The PDK used here is IHP SG13G2 with a modified .lib file: the timing, capacitance and power values were changed, while the .lef, .gds and wire RC files are unchanged. All results below are for the modified .lib, and differ from what the original PDK gives.

`src/rtl/icache.sv`:
```
// Direct-mapped, one-word-per-frame instruction cache with a blocking
// single-outstanding-miss refill from instruction memory.
module icache #(
  parameter int SETS = 16
) (
  input  logic        CLK,
  input  logic        RST,
  input  logic        imemREN,
  input  logic [31:0] imemaddr,
  output logic        ihit,
  output logic [31:0] imemload,
  output logic        iREN,
  output logic [31:0] iaddr,
  input  logic        iwait,
  input  logic [31:0] iload
);

  localparam int IW = $clog2(SETS);
  localparam int TW = 30 - IW;

  typedef enum logic {
    IDLE,
    FETCH
  } state_t;

  state_t           state_q, state_d;
  logic [31:0]      fetch_addr_q, fetch_addr_d;

  logic             valid_q [SETS];
  logic [TW-1:0]    tag_q   [SETS];
  logic [31:0]      data_q  [SETS];

  logic [IW-1:0]    req_idx, fetch_idx;
  logic [TW-1:0]    req_tag, fetch_tag;
  logic             hit, fill;
  logic [SETS-1:0]  frame_we;

  assign req_idx   = imemaddr[IW+1:2];
  assign req_tag   = imemaddr[31:IW+2];
  assign fetch_idx = fetch_addr_q[IW+1:2];
  assign fetch_tag = fetch_addr_q[31:IW+2];

  assign hit  = (state_q == IDLE) && imemREN && valid_q[req_idx] &&
                (tag_q[req_idx] == req_tag);
  assign fill = (state_q == FETCH) && !iwait;

  genvar gi;
  generate
    for (gi = 0; gi < SETS; gi++) begin : g_we
      assign frame_we[gi] = fill && (fetch_idx == IW'(gi));
    end
  endgenerate

  // Reset takes priority over a completing fill, so a refill caught by
  // reset never lands in the array.
  always_ff @(posedge CLK) begin
    if (RST) begin
      for (int i = 0; i < SETS; i++) begin
        valid_q[i] <= 1'b0;
      end
    end else begin
      for (int i = 0; i < SETS; i++) begin
        if (frame_we[i]) begin
          valid_q[i] <= 1'b1;
          tag_q[i]   <= fetch_tag;
          data_q[i]  <= iload;
        end
      end
    end
  end

  always_ff @(posedge CLK) begin
    if (RST) begin
      state_q      <= IDLE;
      fetch_addr_q <= '0;
    end else begin
      state_q      <= state_d;
      fetch_addr_q <= fetch_addr_d;
    end
  end

  // The fetch address is frozen for the whole miss; datapath address changes
  // during FETCH are only looked at again once back in IDLE.
  always_comb begin
    state_d      = state_q;
    fetch_addr_d = fetch_addr_q;
    ihit         = 1'b0;
    imemload     = '0;
    iREN         = 1'b0;
    iaddr        = '0;
    case (state_q)
      IDLE: begin
        if (hit) begin
          ihit     = 1'b1;
          imemload = data_q[req_idx];
        end else if (imemREN) begin
          fetch_addr_d = imemaddr;
          state_d      = FETCH;
        end
      end
      FETCH: begin
        iREN  = 1'b1;
        iaddr = fetch_addr_q;
        if (!iwait) begin
          state_d = IDLE;
        end
      end
      default: state_d = IDLE;
    endcase
  end

endmodule

```
`config.mk`:
```
export PLATFORM = ihp-sg13g2
export DESIGN_NAME = icache
export DESIGN_NICKNAME = d
export VERILOG_FILES = /design/src/rtl/icache.sv
export SDC_FILE = /design/constraint.sdc
export NUM_CORES = 1
export LEC_CHECK = 0
export ABC_AREA = 1
export BUFFER_PORTS_ARGS = -buffer_cell sg13g2_buf_2
export CAP_MARGIN = 25
export CORE_ASPECT_RATIO = 1.5
export CORE_MARGIN = 20
export CORE_UTILIZATION = 55
export DETAILED_ROUTE_END_ITERATION = 10
export LIB_FILES = /design/modified/sg13g2_stdcell_typ_1p20V_25C.lib
export PLACE_DENSITY = 0.73
export SLEW_MARGIN = 30
export SYNTH_ARGS = -nofsm -noshare
export SYNTH_HDL_FRONTEND = slang
export SYNTH_SLANG_ARGS = --single-unit
```
`constraint.sdc`:
```
create_clock -name CLK -period 2.47 [get_ports CLK]
set_input_delay 0.247 -clock CLK [delete_from_list [all_inputs] [get_ports CLK]]
set_output_delay 0.247 -clock CLK [all_outputs]
set_load 0.05 [all_outputs]
```
`ihp-sg13g2_excerpts/config.mk`:
```
# Excerpt of ihp-sg13g2/config.mk
# The design's config.mk overrides what is set with ?=.
export DONT_USE_CELLS += \
sg13g2_lgcp_1 \
sg13g2_sighold \
sg13g2_slgcp_1 \
sg13g2_dfrbp_2
export MIN_ROUTING_LAYER    ?= Metal2
export MAX_ROUTING_LAYER    ?= Metal5
```
`ihp-sg13g2_excerpts/tech.lef`:
```
# Excerpt of ihp-sg13g2/lef/sg13g2_tech.lef
LAYER Metal2
  TYPE ROUTING ;
  DIRECTION VERTICAL ;
  PITCH 0.48 ;
  WIDTH 0.20 ;
END Metal2
LAYER Metal3
  TYPE ROUTING ;
  DIRECTION HORIZONTAL ;
  PITCH 0.42 ;
  WIDTH 0.20 ;
END Metal3
LAYER Metal4
  TYPE ROUTING ;
  DIRECTION VERTICAL ;
  PITCH 0.48 ;
  WIDTH 0.20 ;
END Metal4
LAYER Metal5
  TYPE ROUTING ;
  DIRECTION HORIZONTAL ;
  PITCH 0.42 ;
  WIDTH 0.20 ;
END Metal5
# Excerpt of ihp-sg13g2/lef/sg13g2_stdcell.lef
SITE CoreSite
  CLASS CORE ;
  SIZE 0.48 BY 3.78 ;
END CoreSite
```
`ihp-sg13g2_excerpts/setRC.tcl`:
```
# Excerpt of ihp-sg13g2/setRC.tcl
# Resistance in kohm and capacitance in pF, per um of wire. Final timing uses extracted values instead.
set_layer_rc -layer Metal2 -resistance 2.53519E-03 -capacitance 1.69121E-04
set_layer_rc -layer Metal3 -resistance 1.54329E-03 -capacitance 1.82832E-04
set_layer_rc -layer Metal4 -resistance 6.31424E-04 -capacitance 1.66454E-04
set_layer_rc -layer Metal5 -resistance 6.84051E-04 -capacitance 8.57431E-05
set_wire_rc -signal -resistance 2.07259E-03 -capacitance 1.73072E-04
set_wire_rc -clock -resistance 2.48603E-03 -capacitance 1.44812E-04
```
`ihp-sg13g2_excerpts/modified/cells.lib`:
```
/* Modified .lib (not the original IHP SG13G2 values) */
/* Excerpt of the modified library that the flow read. Cells: for some kinds of gate, the type with
   the most total area after synthesis of run 1. Some cells of the worst setup path after synthesis
   of run 1 are included. Some of that path's arcs have their delay table, with only the index
   points near the path's slews and loads. Further tables are examples, with their first few index
   points only. Other cells, attributes and tables are omitted. */
/* /design/modified/sg13g2_stdcell_typ_1p20V_25C.lib (modified) */
library (sg13g2_stdcell_typ_1p20V_25C) {
  delay_model : table_lookup;
  capacitive_load_unit (1,pf);
  leakage_power_unit : "1pW";
  time_unit : "1ns";
  voltage_unit : "1V";
  nom_voltage : 1.2;
  power_lut_template (POWER_7x7ds1) {
    variable_1 : input_transition_time;
    variable_2 : total_output_net_capacitance;
  }
  lu_table_template (TIMING_DELAY_7x7ds1) {
    variable_1 : input_net_transition;
    variable_2 : total_output_net_capacitance;
  }
  power_lut_template (passive_POWER_7x1ds1) {
    variable_1 : input_transition_time;
  }
  cell (sg13g2_a21oi_1) {
    area : 9.072;
    cell_leakage_power : 200.335;
    pin (Y) {
      direction : "output";
      function : "!((A1*A2)+B1)";
      max_capacitance : 0.3;
      timing () {
        related_pin : "A1";
        timing_sense : negative_unate;
        timing_type : combinational;
        cell_rise (TIMING_DELAY_7x7ds1) {
          index_1 ("0.0186, 0.0966, 0.174");
          index_2 ("0.001, 0.0234");
          values ( \
            "0.0445647, 0.169768", \
            "0.0690154, 0.200604", \
            "0.0823998, 0.226529" \
          );
        }
      }
    }
    pin (A1) {
      direction : "input";
      capacitance : 0.00298378;
    }
    pin (A2) {
      direction : "input";
      capacitance : 0.003019;
    }
    pin (B1) {
      direction : "input";
      capacitance : 0.00284951;
    }
  }
  cell (sg13g2_buf_1) {
    area : 7.2576;
    cell_leakage_power : 119.142;
    pin (X) {
      direction : "output";
      function : "A";
      max_capacitance : 0.3;
    }
    pin (A) {
      direction : "input";
      capacitance : 0.00237656;
    }
  }
  cell (sg13g2_buf_8) {
    area : 23.5872;
    pin (X) {
      direction : "output";
      function : "A";
      max_capacitance : 2.4;
      timing () {
        related_pin : "A";
        timing_sense : positive_unate;
        timing_type : combinational;
        cell_rise (TIMING_DELAY_7x7ds1) {
          index_1 ("0.0186, 0.0966, 0.174");
          index_2 ("0.001, 0.1872");
          values ( \
            "0.0670445, 0.154453", \
            "0.112414, 0.201234", \
            "0.141931, 0.233107" \
          );
        }
      }
    }
    pin (A) {
      direction : "input";
      capacitance : 0.00899407;
    }
  }
  cell (sg13g2_dfrbpq_1) {
    area : 48.9888;
    cell_leakage_power : 546.252;
    pin (Q) {
      direction : "output";
      function : "IQ";
      max_capacitance : 0.3;
      timing () {
        related_pin : "CLK";
        timing_sense : non_unate;
        timing_type : rising_edge;
        cell_rise (TIMING_DELAY_7x7ds1) {
          index_1 ("0.0186, 0.0966, 0.174");
          index_2 ("0.001, 0.0234, 0.039");
          values ( \
            "0.12036, 0.170598, 0.203951", \
            "0.14929, 0.199971, 0.233413", \
            "0.169055, 0.219643, 0.253077" \
          );
        }
      }
    }
    pin (CLK) {
      direction : "input";
      capacitance : 0.00252041;
      internal_power () {
        rise_power (passive_POWER_7x1ds1) {
          index_1 ("0.0186, 0.0966, 0.174");
          values ( \
            "0.0176749, 0.0170568, 0.017099" \
          );
        }
      }
    }
    pin (D) {
      direction : "input";
      capacitance : 0.00129185;
    }
    pin (RESET_B) {
      direction : "input";
      capacitance : 0.00462886;
    }
    ff (IQ,IQN) {
      clear : "RESET_B'";
      clocked_on : "CLK";
      next_state : "D";
    }
  }
  cell (sg13g2_inv_1) {
    area : 5.4432;
    cell_leakage_power : 99.5451;
    pin (Y) {
      direction : "output";
      function : "!(A)";
      max_capacitance : 0.3;
    }
    pin (A) {
      direction : "input";
      capacitance : 0.0028101;
    }
  }
  cell (sg13g2_inv_2) {
    area : 7.2576;
    pin (Y) {
      direction : "output";
      function : "!(A)";
      max_capacitance : 0.6;
      timing () {
        related_pin : "A";
        timing_sense : negative_unate;
        timing_type : combinational;
        cell_rise (TIMING_DELAY_7x7ds1) {
          index_1 ("0.0186, 0.0966");
          index_2 ("0.001, 0.0468, 0.078");
          values ( \
            "0.0134113, 0.0632266, 0.0956617", \
            "0.0252476, 0.095037, 0.128773" \
          );
        }
      }
    }
    pin (A) {
      direction : "input";
      capacitance : 0.00556138;
    }
  }
  cell (sg13g2_nand2_1) {
    area : 7.2576;
    cell_leakage_power : 178.74;
    pin (Y) {
      direction : "output";
      function : "!(A*B)";
      max_capacitance : 0.3;
      internal_power () {
        related_pin : "B";
        rise_power (POWER_7x7ds1) {
          index_1 ("0.0186, 0.0966, 0.174");
          index_2 ("0.001, 0.0234");
          values ( \
            "0.00270459, 0.00290915", \
            "0.00249308, 0.00272041", \
            "0.00265438, 0.00263491" \
          );
        }
      }
    }
    pin (A) {
      direction : "input";
      capacitance : 0.00297251;
    }
    pin (B) {
      direction : "input";
      capacitance : 0.00306746;
    }
  }
  cell (sg13g2_nand2b_1) {
    area : 9.072;
    pin (Y) {
      direction : "output";
      function : "!(!A_N*B)";
      max_capacitance : 0.3;
      timing () {
        related_pin : "B";
        timing_sense : negative_unate;
        timing_type : combinational;
        cell_fall (TIMING_DELAY_7x7ds1) {
          index_1 ("0.0186, 0.0966, 0.174");
          index_2 ("0.001, 0.0234, 0.039");
          values ( \
            "0.0321771, 0.11263, 0.166993", \
            "0.0519937, 0.142771, 0.19792", \
            "0.064112, 0.169006, 0.226903" \
          );
        }
      }
    }
    pin (A_N) {
      direction : "input";
      capacitance : 0.00230945;
    }
    pin (B) {
      direction : "input";
      capacitance : 0.00311613;
    }
  }
  cell (sg13g2_nand3_1) {
    area : 9.072;
    pin (Y) {
      direction : "output";
      function : "!(A*B*C)";
      max_capacitance : 0.3;
      timing () {
        related_pin : "B";
        timing_sense : negative_unate;
        timing_type : combinational;
        cell_rise (TIMING_DELAY_7x7ds1) {
          index_1 ("0.0186, 0.0966, 0.174");
          index_2 ("0.001, 0.0234, 0.039");
          values ( \
            "0.0251066, 0.079131, 0.115959", \
            "0.0484899, 0.11596, 0.153782", \
            "0.0613108, 0.145694, 0.18748" \
          );
        }
      }
    }
    pin (A) {
      direction : "input";
      capacitance : 0.00296616;
    }
    pin (B) {
      direction : "input";
      capacitance : 0.00309977;
    }
    pin (C) {
      direction : "input";
      capacitance : 0.00306855;
    }
  }
  cell (sg13g2_nand4_1) {
    area : 10.8864;
    pin (Y) {
      direction : "output";
      function : "!(A*B*C*D)";
      max_capacitance : 0.3;
      timing () {
        related_pin : "A";
        timing_sense : negative_unate;
        timing_type : combinational;
        cell_fall (TIMING_DELAY_7x7ds1) {
          index_1 ("0.0186, 0.0966, 0.174");
          index_2 ("0.001, 0.0234, 0.039");
          values ( \
            "0.0485709, 0.200778, 0.304908", \
            "0.0707912, 0.229076, 0.333595", \
            "0.0864475, 0.257333, 0.362511" \
          );
        }
      }
    }
    pin (A) {
      direction : "input";
      capacitance : 0.00295716;
    }
    pin (B) {
      direction : "input";
      capacitance : 0.00310065;
    }
    pin (C) {
      direction : "input";
      capacitance : 0.00311994;
    }
    pin (D) {
      direction : "input";
      capacitance : 0.00308932;
    }
  }
  cell (sg13g2_o21ai_1) {
    area : 9.072;
    cell_leakage_power : 283.674;
    pin (Y) {
      direction : "output";
      function : "!((A1+A2)*B1)";
      max_capacitance : 0.3;
      timing () {
        related_pin : "A1";
        timing_sense : negative_unate;
        timing_type : combinational;
        cell_rise (TIMING_DELAY_7x7ds1) {
          index_1 ("0.0186, 0.0966, 0.174");
          index_2 ("0.001, 0.0234, 0.039");
          values ( \
            "0.0494627, 0.165484, 0.244928", \
            "0.0705577, 0.189464, 0.269117", \
            "0.0842742, 0.209986, 0.289931" \
          );
        }
      }
      internal_power () {
        related_pin : "B1";
        rise_power (POWER_7x7ds1) {
          index_1 ("0.0186, 0.0966, 0.174");
          index_2 ("0.001, 0.0234, 0.039");
          values ( \
            "0.00212315, 0.002767, 0.00275744", \
            "0.00193088, 0.00247109, 0.00251995", \
            "0.00211677, 0.00228974, 0.00246069" \
          );
        }
      }
    }
    pin (A1) {
      direction : "input";
      capacitance : 0.00367499;
    }
    pin (A2) {
      direction : "input";
      capacitance : 0.00364125;
    }
    pin (B1) {
      direction : "input";
      capacitance : 0.0034985;
    }
  }
  cell (sg13g2_tiehi) {
    area : 7.2576;
    cell_leakage_power : 121.939;
    pin (L_HI) {
      direction : "output";
      function : "1";
    }
  }
  cell (sg13g2_xnor2_1) {
    area : 14.5152;
    cell_leakage_power : 370.057;
    pin (Y) {
      direction : "output";
      function : "!(A^B)";
      max_capacitance : 0.3;
      timing () {
        related_pin : "A";
        timing_sense : non_unate;
        timing_type : combinational;
        cell_rise (TIMING_DELAY_7x7ds1) {
          index_1 ("0.0186, 0.0966");
          index_2 ("0.001, 0.0234");
          values ( \
            "0.0750666, 0.257253", \
            "0.113074, 0.301645" \
          );
        }
      }
    }
    pin (A) {
      direction : "input";
      capacitance : 0.00624019;
    }
    pin (B) {
      direction : "input";
      capacitance : 0.00564802;
    }
  }
}
```
The following results are with the modified .lib, not the original.
# The excerpt's cells in the synthesized netlist of run 1
[synth_cells_by_type]
columns = ["cell_type", "n", "total_area_um2"]
rows = [
  ["dfrbpq_1", 977, 47862.1],
  ["o21ai_1", 1257, 11403.5],
  ["nand2_1", 1532, 11118.6],
  ["nand3_1", 647, 5869.6],
  ["inv_1", 492, 2678.1],
  ["buf_1", 253, 1836.2],
  ["a21oi_1", 165, 1496.9],
  ["nand2b_1", 160, 1451.5],
  ["buf_8", 42, 990.7],
  ["inv_2", 52, 377.4],
  ["nand4_1", 12, 130.6],
  ["xnor2_1", 1, 14.5],
  ["tiehi", 1, 7.3],
  ["types not in the excerpt (8)", 269, 3922.7],
  ["all cells", 5860, 89159.6],
]

# Cell delays on the worst setup path before layout of run 1
# OpenSTA, ideal clock, no wires.
[synth_launch]
path_type = "in2out"
port_arrival_ns = 0.2470
[synth_path_arcs]
columns = ["cell_type", "pins", "edges", "input_slew_ns", "output_load_pF", "cell_delay_ns"]
rows = [
  ["buf_16", "A -> X", "fall -> fall", 0.0000, 0.0548, 0.0766],
  ["buf_16", "A -> X", "fall -> fall", 0.0307, 0.1145, 0.1069],
  ["buf_16", "A -> X", "fall -> fall", 0.0449, 0.0887, 0.1096],
  ["buf_16", "A -> X", "fall -> fall", 0.0398, 0.0357, 0.0953],
  ["o21ai_1", "A1 -> Y", "fall -> rise", 0.0280, 0.0030, 0.0625],
  ["nand2_1", "A -> Y", "rise -> fall", 0.0499, 0.0030, 0.0411],
  ["nand3_1", "B -> Y", "fall -> rise", 0.0302, 0.0032, 0.0341],
  ["nand3_1", "B -> Y", "rise -> fall", 0.0301, 0.0059, 0.0742],
  ["nand3_1", "B -> Y", "fall -> rise", 0.0640, 0.0064, 0.0537],
  ["nand4_1", "C -> Y", "rise -> fall", 0.0434, 0.0028, 0.0862],
  ["inv_1", "A -> Y", "fall -> rise", 0.0609, 0.0030, 0.0284],
  ["nand4_1", "A -> Y", "rise -> fall", 0.0219, 0.0028, 0.0615],
  ["inv_1", "A -> Y", "fall -> rise", 0.0610, 0.0032, 0.0289],
  ["nand3_1", "C -> Y", "rise -> fall", 0.0225, 0.0028, 0.0587],
  ["inv_1", "A -> Y", "fall -> rise", 0.0411, 0.0032, 0.0249],
  ["nand2b_1", "B -> Y", "rise -> fall", 0.0196, 0.0055, 0.0485],
  ["inv_2", "A -> Y", "fall -> rise", 0.0404, 0.0372, 0.0604],
  ["buf_8", "A -> X", "rise -> rise", 0.0630, 0.0771, 0.1289],
  ["nand2_1", "A -> Y", "rise -> fall", 0.0632, 0.0028, 0.0437],
  ["inv_1", "A -> Y", "fall -> rise", 0.0313, 0.0500, 0.1244],
]
[synth_path_end]
arrival_ns = 1.5954
t_required_ns = 2.2230
slack_ns = 0.6276

The following results are with the modified .lib, not the original.
==> qor.tcl, run 1 <==
set qor(routedWlPerCell_um) 26.2
set qor(worst_setup_sp) {imemaddr[4]}
set qor(number_of_antenna_violations_at_the_first_check_in_global_routing) 0
set qor(synth_area_um2) 89200
set qor(io_buffer_count) 133
set qor(timing.final.hold_violations) 0
set qor(insertion_delay_ps) 530
set qor(violations) {fanout limit}
set qor(pleak_uw) 7.12
set qor(final_min_period_over_clock_period_pct) 98.3
set qor(wirelength_mm) 199
set qor(path_max_fanout) 8
set qor(cts-buffers-inserted) 172
set qor(first_pass_iters) 5
set qor(half_perimeter_wire_length_of_the_detailed_placement_result_mm) 149
set qor(endpoint_type_of_the_worst_setup_path) {primary output}
set qor(vias) 44100
set qor(clock_tree.htree_level_count) 5
set qor(crit_path_start_kind) {input pin}
set qor(p_per_area_nw_per_um2) 508
set qor(cts_root_buffer) {sg13g2_buf_16}
set qor(yosys.area.top_type) {sg13g2_dfrbpq_1}
set qor(grt_pass1_wl_mm) 300
set qor(crit-reg2reg-capture) {fetch_addr_q[26]}
set qor(num-nets-final) 7629
set qor(total_power_after_layout_uw) 55500
set qor(critical_path.slowest_cell) {sg13g2_nand2b_2}
set qor(fin_worst_hold_slack_ps) 82.9
set qor(hp-start) {imemaddr[18]}
set qor(cts_sinks) 977
set qor(worst_hold_path_type) {input pin to flop}
set qor(path_cells) {buf_4, buf_16, buf_16, buf_8, buf_1, o21ai_1, inv_1, o21ai_1, nand3_1, nand3_1, nand2_1, nand2_1, nand2_2, nand3_1, inv_1, nand4_1, nand2b_2, inv_4, buf_16, buf_8, nand2b_1, inv_2, buf_8}
set qor(ios) 134
set qor(r2r-start) {tag_q[8][5]}
set qor(detail_route.drc_violations) 0
set qor(max_freq_ghz) 0.412
set qor(worstHoldPathCells) 5
set qor(grt_overflow) 0
set qor(irDropWorstVdd_mv) 16.2
set qor(synth-xor-area-share_pct) 0.0163
set qor(avgViaCountPerCell) 5.82
set qor(yosys_warnings) 1
set qor(design.core.area_um2) 160000
set qor(reg2reg_depth) 26
set qor(min_period_ps) 2430
set qor(layout-drive-gt1-share_pct) 8.82
set qor(synth_simple_gate_area_share_pct) 21.5
set qor(synthDominantCellAreaShare_pct) 53.7
set qor(slowest_delay_ps) 140
set qor(cap_viol_max_count) 0
set qor(regToRegSetupSlack_ps) 260
set qor(clock_path_buffers) 4
set qor(synth_area_per_cell_um2) 15.2
set qor(cts.clk_slew.worst_paths_ps) 30
set qor(first_global_vias) 42200
set qor(fp-row-count) 129
set qor(required_ps) 2220
set qor(synth-seq-cells) 977
set qor(routabilityCongestion) 0.520
set qor(timing.critical_path.arrival_ps) 2180
set qor(insertedDiodeCount) 0
set qor(dominant_combinational_cell_family_by_area_after_synthesis) {simple AND/OR/NAND/NOR gates}
set qor(ant_nets) 0
set qor(library_cell_with_the_highest_instance_count_after_synthesis) {sg13g2_nand2_1}
set qor(synth-compound-area-share_pct) 14.5
set qor(synth.mux.area_fraction_pct) 0
set qor(tap_cells) 0
set qor(grt_setup_unrepaired) {yes}
set qor(die_height_um) 533
set qor(worstSetupEndpoint) {imemload[25]}
set qor(synthToLayoutAreaGrowth_pct) 22.4
set qor(chipWidth_um) 369
set qor(number_of_setup_violations_in_the_final_report) 0
set qor(finClkSkew_ps) 25.4
set qor(timing.setup.critical_path_class) {input pin to primary output}
set qor(pins_over_their_fanout_limit) 1
set qor(dieArea_um2) 197000
set qor(slew_viol_final) 0
set qor(yosys_most_used_dff) {sg13g2_dfrbpq_1}
set qor(synth_top_cells_by_count) {sg13g2_nand2_1, sg13g2_o21ai_1, sg13g2_dfrbpq_1}
set qor(worst_rel_slew_slack_pct) 75.7
set qor(groute.usage.overall_pct) 12.7
set qor(synth-seq-area-share_pct) 53.7
set qor(pin_count_of_the_biggest_net_entering_global_routing) 17
set qor(synth_cell_type_count) 21
set qor(start_util_pct) 55.7
set qor(synthTopCellsByArea) {sg13g2_dfrbpq_1, sg13g2_o21ai_1, sg13g2_nand2_1, sg13g2_nand3_1, sg13g2_inv_1}
set qor(status) {complete, but fails checks}
set qor(tritoncts) {done}
set qor(number_of_design_rule_violations_left_by_the_first_detailed_router_iteration) 2752
set qor(worst_pin_slew_ps) 609
set qor(synth_cells) 5860
[layer usage]
| metal | track usage, % | wire length [um] | share of wire [%] | up-vias |
|---|---|---|---|---|
| Metal2 | 32.2 | 104000 | 52 | 20200 |
| Metal3 | 19.3 | 82600 | 42 | 1569 |
| Metal1 | - | - | - | 22300 |
| Metal5 | 0.0378 | 175 | 0.088 | - |
| Metal4 | 0.740 | 12000 | 6.0 | 6 |
[state kept, by name, summed over array words and instances (netlist names)]
| register | flops |
|---|---|
| data_q | 512 |
| tag_q | 416 |
| fetch_addr_q | 32 |
| valid_q | 16 |
| state_q | 1 |
[cells by family (layout without fill, tap and decap cells)]
kind of cell / count (synthesis) / count (layout)
simple gates: 2402 / 2402
xor+xnor: 1 / 1
compound gates: 1424 / 1424
buf+inv: 1055 / 1785
flops: 977 / 977
other cells: 1 / 977
[metrics by stage]
stage               area (um2)  setup TNS [ps]  setup slack [ps]  utilization [%]  cells
floorplan                96200               0               628                -   6836
global placement         98900           -3690              -149             61.8   7310
detailed placement       98900           -8680              -274             61.8   7313
CTS                     109000           -12.2             -11.9             67.8   7564
global route            109000           -2260              -135             68.2   7566
finish                  109000               0              41.2             68.2   7566
[report_power, final]
part	internal [uW]	switching, uW	total (uW)
clock network	10500	4980	15500
registers	36600	387	37000
logic	1270	1710	2980
total	48400	7080	55500
[worst min path at each step]
stage	end	slack (ps)
global placement	data_q[8][10]	210
floorplan	data_q[0][0]	200
finish	fetch_addr_q[18]	80
detailed placement	data_q[4][16]	210
global route	fetch_addr_q[18]	80
CTS	fetch_addr_q[18]	8
[cells in the final DEF, fill, tap and decap left out, drive strengths merged]
cell type,instances
a21oi,167
buf,1178
dfrbpq,977
dlygate4sd3,61
inv,546
nand2,1580
nand2b,162
nand3,647
nand3b,1
nand4,12
o21ai,1257
tiehi,977
xnor2,1
[worst max-delay path: cells and delay by family]
| kind | cells | cell delay, ps |
|---|---|---|
| AO/OA/AOI/OAI | 2 | 100 |
| AND/OR/NAND/NOR | 9 | 760 |
| buffers and inverters | 12 | 1030 |
[what timing repair did]
action                                  in CTS  in global routing
gates cloned                                 0                  0
setup buffers                               12                  6
endpoints found under the hold margin       99                  1
pin swaps                                    3                 20
resized for setup                           67                112
hold buffers                                60                  1
endpoints found under the setup margin      33                 66
[cell type report]
| class | instances | area, um2 |
|---|---|---|
| clock buffer | 179 | 8080 |
| sequential | 977 | 47900 |
| tie | 977 | 7090 |
| timing repair buffer | 1060 | 10900 |
| fill | 7844 | 50900 |
| inverter | 546 | 3120 |
| multi-input combinational | 3827 | 32100 |
(Power assumes the default switching activity.)
==> run 2, diff against run 1 <==
Settings changed: CTS_BUF_LIST set to sg13g2_buf_16.
Clock period 2.47 ns to 2.65 ns, I/O delays scaled along.
The following results are with the modified .lib, not the original.
==> qor.tcl, run 2 (synthesis results as in run 1) <==
set qor(status) {complete, but fails checks}
set qor(violations) {fanout limit}
set qor(tritoncts) {done}
set qor(synthToLayoutAreaGrowth_pct) 21.0
set qor(endpoint_type_of_the_worst_setup_path) {flop}
set qor(finish.cell_count_without_fillers) 7532
set qor(first_global_vias) 42300
set qor(top_reg_by_flops) {data_q}
set qor(grt.metal3_usage_pct) 19.1
set qor(crit-reg2reg-capture) {fetch_addr_q[23]}
set qor(finClkSkew_ps) 19.4
set qor(r2r-start) {tag_q[5][12]}
set qor(number_of_antenna_violations_at_the_first_check_in_global_routing) 0
set qor(postPlaceCellArea_um2) 98200
set qor(hp-start) {imemaddr[18]}
set qor(cts.clk_slew.worst_paths_ps) 30
set qor(pleak_uw) 7.23
set qor(slew_viol_final) 0
set qor(wirelength_mm) 195
set qor(ios) 134
set qor(regToRegSetupSlack_ps) 440
set qor(top_family_by_delay_on_critical_path) {buffers and inverters}
set qor(avgViaCountPerCell) 5.80
set qor(dieArea_um2) 197000
set qor(timing.critical_path.arrival_ps) 2930
set qor(final_min_period_over_clock_period_pct) 94.1
set qor(use_metal4_pct) 0.603
set qor(fp-row-count) 129
set qor(start_util_pct) 55.7
set qor(count_of_placed_standard_cells_including_taps) 7285
set qor(path_max_fanout) 8
set qor(worst_setup_sp) {imemaddr[2]}
set qor(cp_num_buf_inv) 21
set qor(number_of_design_rule_violations_left_by_the_first_detailed_router_iteration) 2554
set qor(clock_path_buffers) 4
set qor(ant_nets) 0
set qor(layout_common_cells) {sg13g2_nand2_1, sg13g2_o21ai_1, sg13g2_dfrbpq_1, sg13g2_tiehi, sg13g2_buf_1}
set qor(half_perimeter_wire_length_of_the_detailed_placement_result_mm) 146
set qor(grt_overflow) 0
set qor(layout-drive-gt1-share_pct) 7.90
set qor(tap_cells) 0
set qor(grt-busiest-layer) {Metal2}
set qor(first_pass_iters) 5
set qor(timing.final.hold_violations) 0
set qor(worstSetupEndpoint) {fetch_addr_q[23]}
set qor(irDropWorstVdd_mv) 24.1
set qor(min_period_ps) 2490
set qor(routedWlPerCell_um) 25.9
set qor(grt.metal2_usage_pct) 31.9
set qor(critical_path.slowest_cell) {sg13g2_buf_2}
set qor(cap_viol_max_count) 0
set qor(number_of_setup_violations_in_the_final_report) 0
set qor(die_height_um) 533
set qor(vias) 43700
set qor(required_ps) 3080
set qor(worst_pin_slew_ps) 729
set qor(max_freq_ghz) 0.401
set qor(design.core.area_um2) 160000
set qor(worst_rel_slew_slack_pct) 70.9
set qor(finalSetupTns_ps) 0
set qor(pin_count_of_the_biggest_net_entering_global_routing) 17
set qor(final_instance_area_um2) 108000
set qor(crit_top_cell) {sg13g2_buf_1}
set qor(share_of_the_core_filled_with_cells_pct) 67.4
set qor(largest_reg_flops) 512
set qor(fill_cells) 8004
set qor(routabilityCongestion) 0.519
set qor(chipWidth_um) 369
set qor(cts_root_buffer) {sg13g2_buf_16}
set qor(worst_hold_path_type) {input pin to flop}
set qor(num-nets-final) 7595
set qor(placement.setup.worst_slack_ps) -431
set qor(finalWorstSetupSlack_ps) 157
set qor(largest_regs) {data_q: 512 flops, tag_q: 416 flops, fetch_addr_q: 32 flops}
set qor(insertedDiodeCount) 0
set qor(crit_path_start_kind) {input pin}
set qor(grt_pass1_wl_mm) 297
set qor(p_per_area_nw_per_um2) 478
set qor(groute.usage.overall_pct) 12.6
set qor(layout.cells.most_common) {sg13g2_nand2_1}
set qor(clock_tree.htree_level_count) 5
set qor(io_buffer_count) 133
set qor(detail_route.drc_violations) 0
set qor(insertion_delay_ps) 530
set qor(cts_sinks) 977
set qor(pins_over_their_fanout_limit) 1
set qor(cts-buffers-inserted) 172
set qor(reg2reg_depth) 29
set qor(crit_path_cell_count) 34
set qor(slowest_delay_ps) 230
set qor(timing.setup.critical_path_class) {input pin to flop}
==> run 2: cell types whose count changed in the layout (fill, tap and decap cells not counted), sizes merged <==
cell,before,now
dlygate4sd3,61,56
inv,546,547
buf,1178,1148
==> run 2: worst min path at each step <==
stage / cells past startpoint / to
global placement: 2 / data_q[4][10]
floorplan: 2 / data_q[0][0]
finish: 5 / fetch_addr_q[18]
detailed placement: 2 / data_q[8][17]
global route: 5 / fetch_addr_q[18]
CTS: 5 / fetch_addr_q[18]
==> run 2: metal layers <==
metal   routed length (um)  vias to the layer above
Metal2              101000                    20000
Metal1                   -                    22200
Metal3               81700                     1502
Metal4               12100                       11
Metal5                  86                        -
==> run 2: worst reg2reg max path: cells and delay by family, from the launching register on <==
kind                   cells  stage delay, ps
buffers and inverters     16            1170
AND/OR/NAND/NOR           13             860
flip-flops                 1             140
==> run 2: final cells by class <==
class	count	area [um2]	area share [%]
multi-input cells	3827	32100	29.8
tie cells	977	7090	6.57
inverters	546	3090	2.86
clock buffers	178	8070	7.49
flip-flops and latches	977	47900	44.4
clock inverters	1	5.44	0.00505
repair buffers	1026	9650	8.94
==> run 2: stage by stage <==
step | total power (uW) | hold slack [ps]
global route | 52500 | 32.6
floorplan | 36700 | 203
finish | 51600 | 97.4
global placement | 37300 | 210
detailed placement | 37400 | 212
CTS | 51500 | 16.1
==> run 2: report_power, final <==
group          internal [uW]  total [uW]  switching [uW]
Combinational           1140        2720            1570
Sequential             34100       34500             354
Clock                   9760       14400            4610
Total                  45000       51600            6530
==> run 2: timing repair <==
item                                    CTS  global route
resized for setup                        53            60
pin swaps                                 2             8
hold endpoints to repair                 93             0
endpoints found under the setup margin   33            33
setup buffers                             0            12
hold buffers                             56             0
==> run 3, diff against run 2 <==
Settings changed: PLACE_DENSITY 0.73 to 0.76.
Clock period 2.65 ns to 2.2 ns, I/O delays scaled along.
The following results are with the modified .lib, not the original.
==> qor.tcl, run 3 (synthesis results as in run 1) <==
set qor(status) {complete, but fails checks}
set qor(violations) {fanout limit, setup timing}
set qor(multi_input_area_um2) 32100
set qor(regToRegSetupSlack_ps) 120
set qor(timing.setup.critical_path_class) {input pin to primary output}
set qor(share_of_the_core_filled_with_cells_pct) 68.5
set qor(max_freq_ghz) 0.428
set qor(grt_pass1_wl_mm) 301
set qor(finalSetupTns_ps) -3160
set qor(worstHoldPathCells) 5
set qor(number_of_setup_violations_in_the_final_report) 32
set qor(placement.setup.worst_slack_ps) -749
set qor(metal3RoutedLength_mm) 79.9
set qor(endpoint_type_of_the_worst_setup_path) {primary output}
set qor(layout_common_cells) {sg13g2_nand2_1, sg13g2_o21ai_1, sg13g2_tiehi, sg13g2_dfrbpq_1, sg13g2_buf_1}
set qor(finish.cell_count_without_fillers) 7615
set qor(groute.usage.overall_pct) 12.7
set qor(r2r-start) {tag_q[12][6]}
set qor(cts_sinks) 977
set qor(required_ps) 1980
set qor(finClkSkew_ps) 21.5
set qor(hold-path-endpoint) {fetch_addr_q[25]}
set qor(fill_cells) 7614
set qor(final_min_period_over_clock_period_pct) 106
set qor(wirelength_mm) 197
set qor(vias) 44400
set qor(largest_reg_flops) 512
set qor(fp-row-count) 129
set qor(wl_metal2_mm) 104
set qor(min_period_ps) 2340
set qor(num-nets-final) 7678
set qor(worst_rel_slew_slack_pct) 77.4
set qor(path_max_fanout) 8
set qor(worst_pin_slew_ps) 567
set qor(tap_cells) 0
set qor(half_perimeter_wire_length_of_the_detailed_placement_result_mm) 147
set qor(pleak_uw) 7.16
set qor(synthToLayoutAreaGrowth_pct) 22.9
set qor(insertion_delay_ps) 520
set qor(cap_viol_max_count) 0
set qor(cts_root_buffer) {sg13g2_buf_16}
set qor(ios) 134
set qor(cts.clk_slew.worst_paths_ps) 30
set qor(tritoncts) {done}
set qor(chipWidth_um) 369
set qor(number_of_antenna_violations_at_the_first_check_in_global_routing) 0
set qor(start_util_pct) 55.7
set qor(reg2reg_depth) 23
set qor(crit-reg2reg-capture) {state_q}
set qor(die_height_um) 533
set qor(timing.final.hold_violations) 0
set qor(dieArea_um2) 197000
set qor(clock_path_buffers) 4
set qor(slowest_delay_ps) 130
set qor(pins_over_their_fanout_limit) 1
set qor(layout.cells.most_common) {sg13g2_nand2_1}
set qor(routabilityCongestion) 0.509
set qor(timing.critical_path.arrival_ps) 2120
set qor(worst_hold_path_type) {input pin to flop}
set qor(first_global_vias) 42700
set qor(finalWorstSetupSlack_ps) -137
set qor(regArea_um2) 47900
set qor(design.core.area_um2) 160000
set qor(first_pass_iters) 5
set qor(number_of_design_rule_violations_left_by_the_first_detailed_router_iteration) 2940
set qor(top_reg_by_flops) {data_q}
set qor(irDropWorstVdd_mv) 18.7
set qor(grt_setup_unrepaired) {yes}
set qor(routedWlPerCell_um) 25.8
set qor(hp-start) {imemaddr[25]}
set qor(io_buffer_count) 133
set qor(largest_regs) {data_q: 512 flops, tag_q: 416 flops, fetch_addr_q: 32 flops}
set qor(crit_path_start_kind) {input pin}
set qor(insertedDiodeCount) 0
set qor(layout-drive-gt1-share_pct) 8.85
set qor(fin_worst_hold_slack_ps) 66.4
set qor(grt_overflow) 0
set qor(p_per_area_nw_per_um2) 568
set qor(count_of_placed_standard_cells_including_taps) 7370
set qor(clock_tree.htree_level_count) 5
set qor(detail_route.drc_violations) 0
set qor(critical_path.slowest_cell) {sg13g2_buf_4}
set qor(metal4RoutedLength_mm) 13.1
set qor(path_cells) {buf_4, buf_8, buf_8, buf_8, nand2_1, nand3_1, nand3_1, nand3_1, buf_4, nand2_2, xnor2_1, nand3_1, inv_1, nand4_1, nand2b_1, inv_4, buf_16, buf_16, nand2b_1, inv_2, buf_8}
set qor(ant_nets) 0
set qor(avgViaCountPerCell) 5.84
set qor(pin_count_of_the_biggest_net_entering_global_routing) 17
set qor(cts-buffers-inserted) 172
set qor(slew_viol_final) 0
## run 3: cell types whose count changed in the layout (fill, tap and decap cells not counted), sizes merged
cell	previous run	this run
dlygate4sd3	56	59
buf	1148	1228
## run 3: repair_timing
action,4_1_cts,5_1_grt
resized for setup,126,4
setup endpoints to repair,33,41
hold buffers,59,0
setup buffers,5,3
pin swaps,12,3
hold endpoints to repair,123,0
## run 3: metal layers
layer   GRT usage (%)  share of wire, %  vias up
Metal3           18.8                41     1785
Metal5              0             0.076        -
Metal2           32.8                53    20300
Metal4          0.658               6.6       18
Metal1              -                 -    22300
## run 3: critical path: cells and delay by family
kind,cells,cell delay (ps)
buffers and inverters,11,1080
and+or+nand+nor,9,670
xor gates and xnor gates,1,130
## run 3: worst max-delay path by stage
| stage | start | end | slack [ps] | depth (start not counted) |
|---|---|---|---|---|
| 6_report | imemaddr[2] | imemload[26] | -140 | 21 |
| 4_1_cts | tag_q[11][15] | imemload[29] | -190 | 18 |
| 2_1_floorplan | imemaddr[4] | imemload[0] | 410 | 20 |
| 5_1_grt | tag_q[6][12] | imemload[27] | -340 | 17 |
| 3_5_place_dp | imemaddr[2] | imemload[29] | -750 | 22 |
| 3_3_place_gp | imemaddr[4] | imemload[29] | -390 | 19 |
## run 3: layout make-up
| class | instances | area share [%] |
|---|---|---|
| flip-flops and latches | 977 | 43.7 |
| multi-input cells | 3827 | 29.3 |
| repair buffers | 1109 | 10.3 |
| clock buffers | 178 | 7.37 |
| tie cells | 977 | 6.47 |
| inverters | 546 | 2.85 |
| clock inverters | 1 | 0.00497 |
## run 3: stage by stage
stage / power (uW) / area, um2
global placement: 45000 / 99700
CTS: 62200 / 110000
detailed placement: 45100 / 99700
floorplan: 44200 / 96200
global route: 63400 / 110000
finish: 62300 / 110000
## run 3: power by group
part | total (uW) | switching, uW | internal, uW
clock | 17400 | 5590 | 11800
combinational | 3370 | 1920 | 1450
sequential | 41600 | 439 | 41100
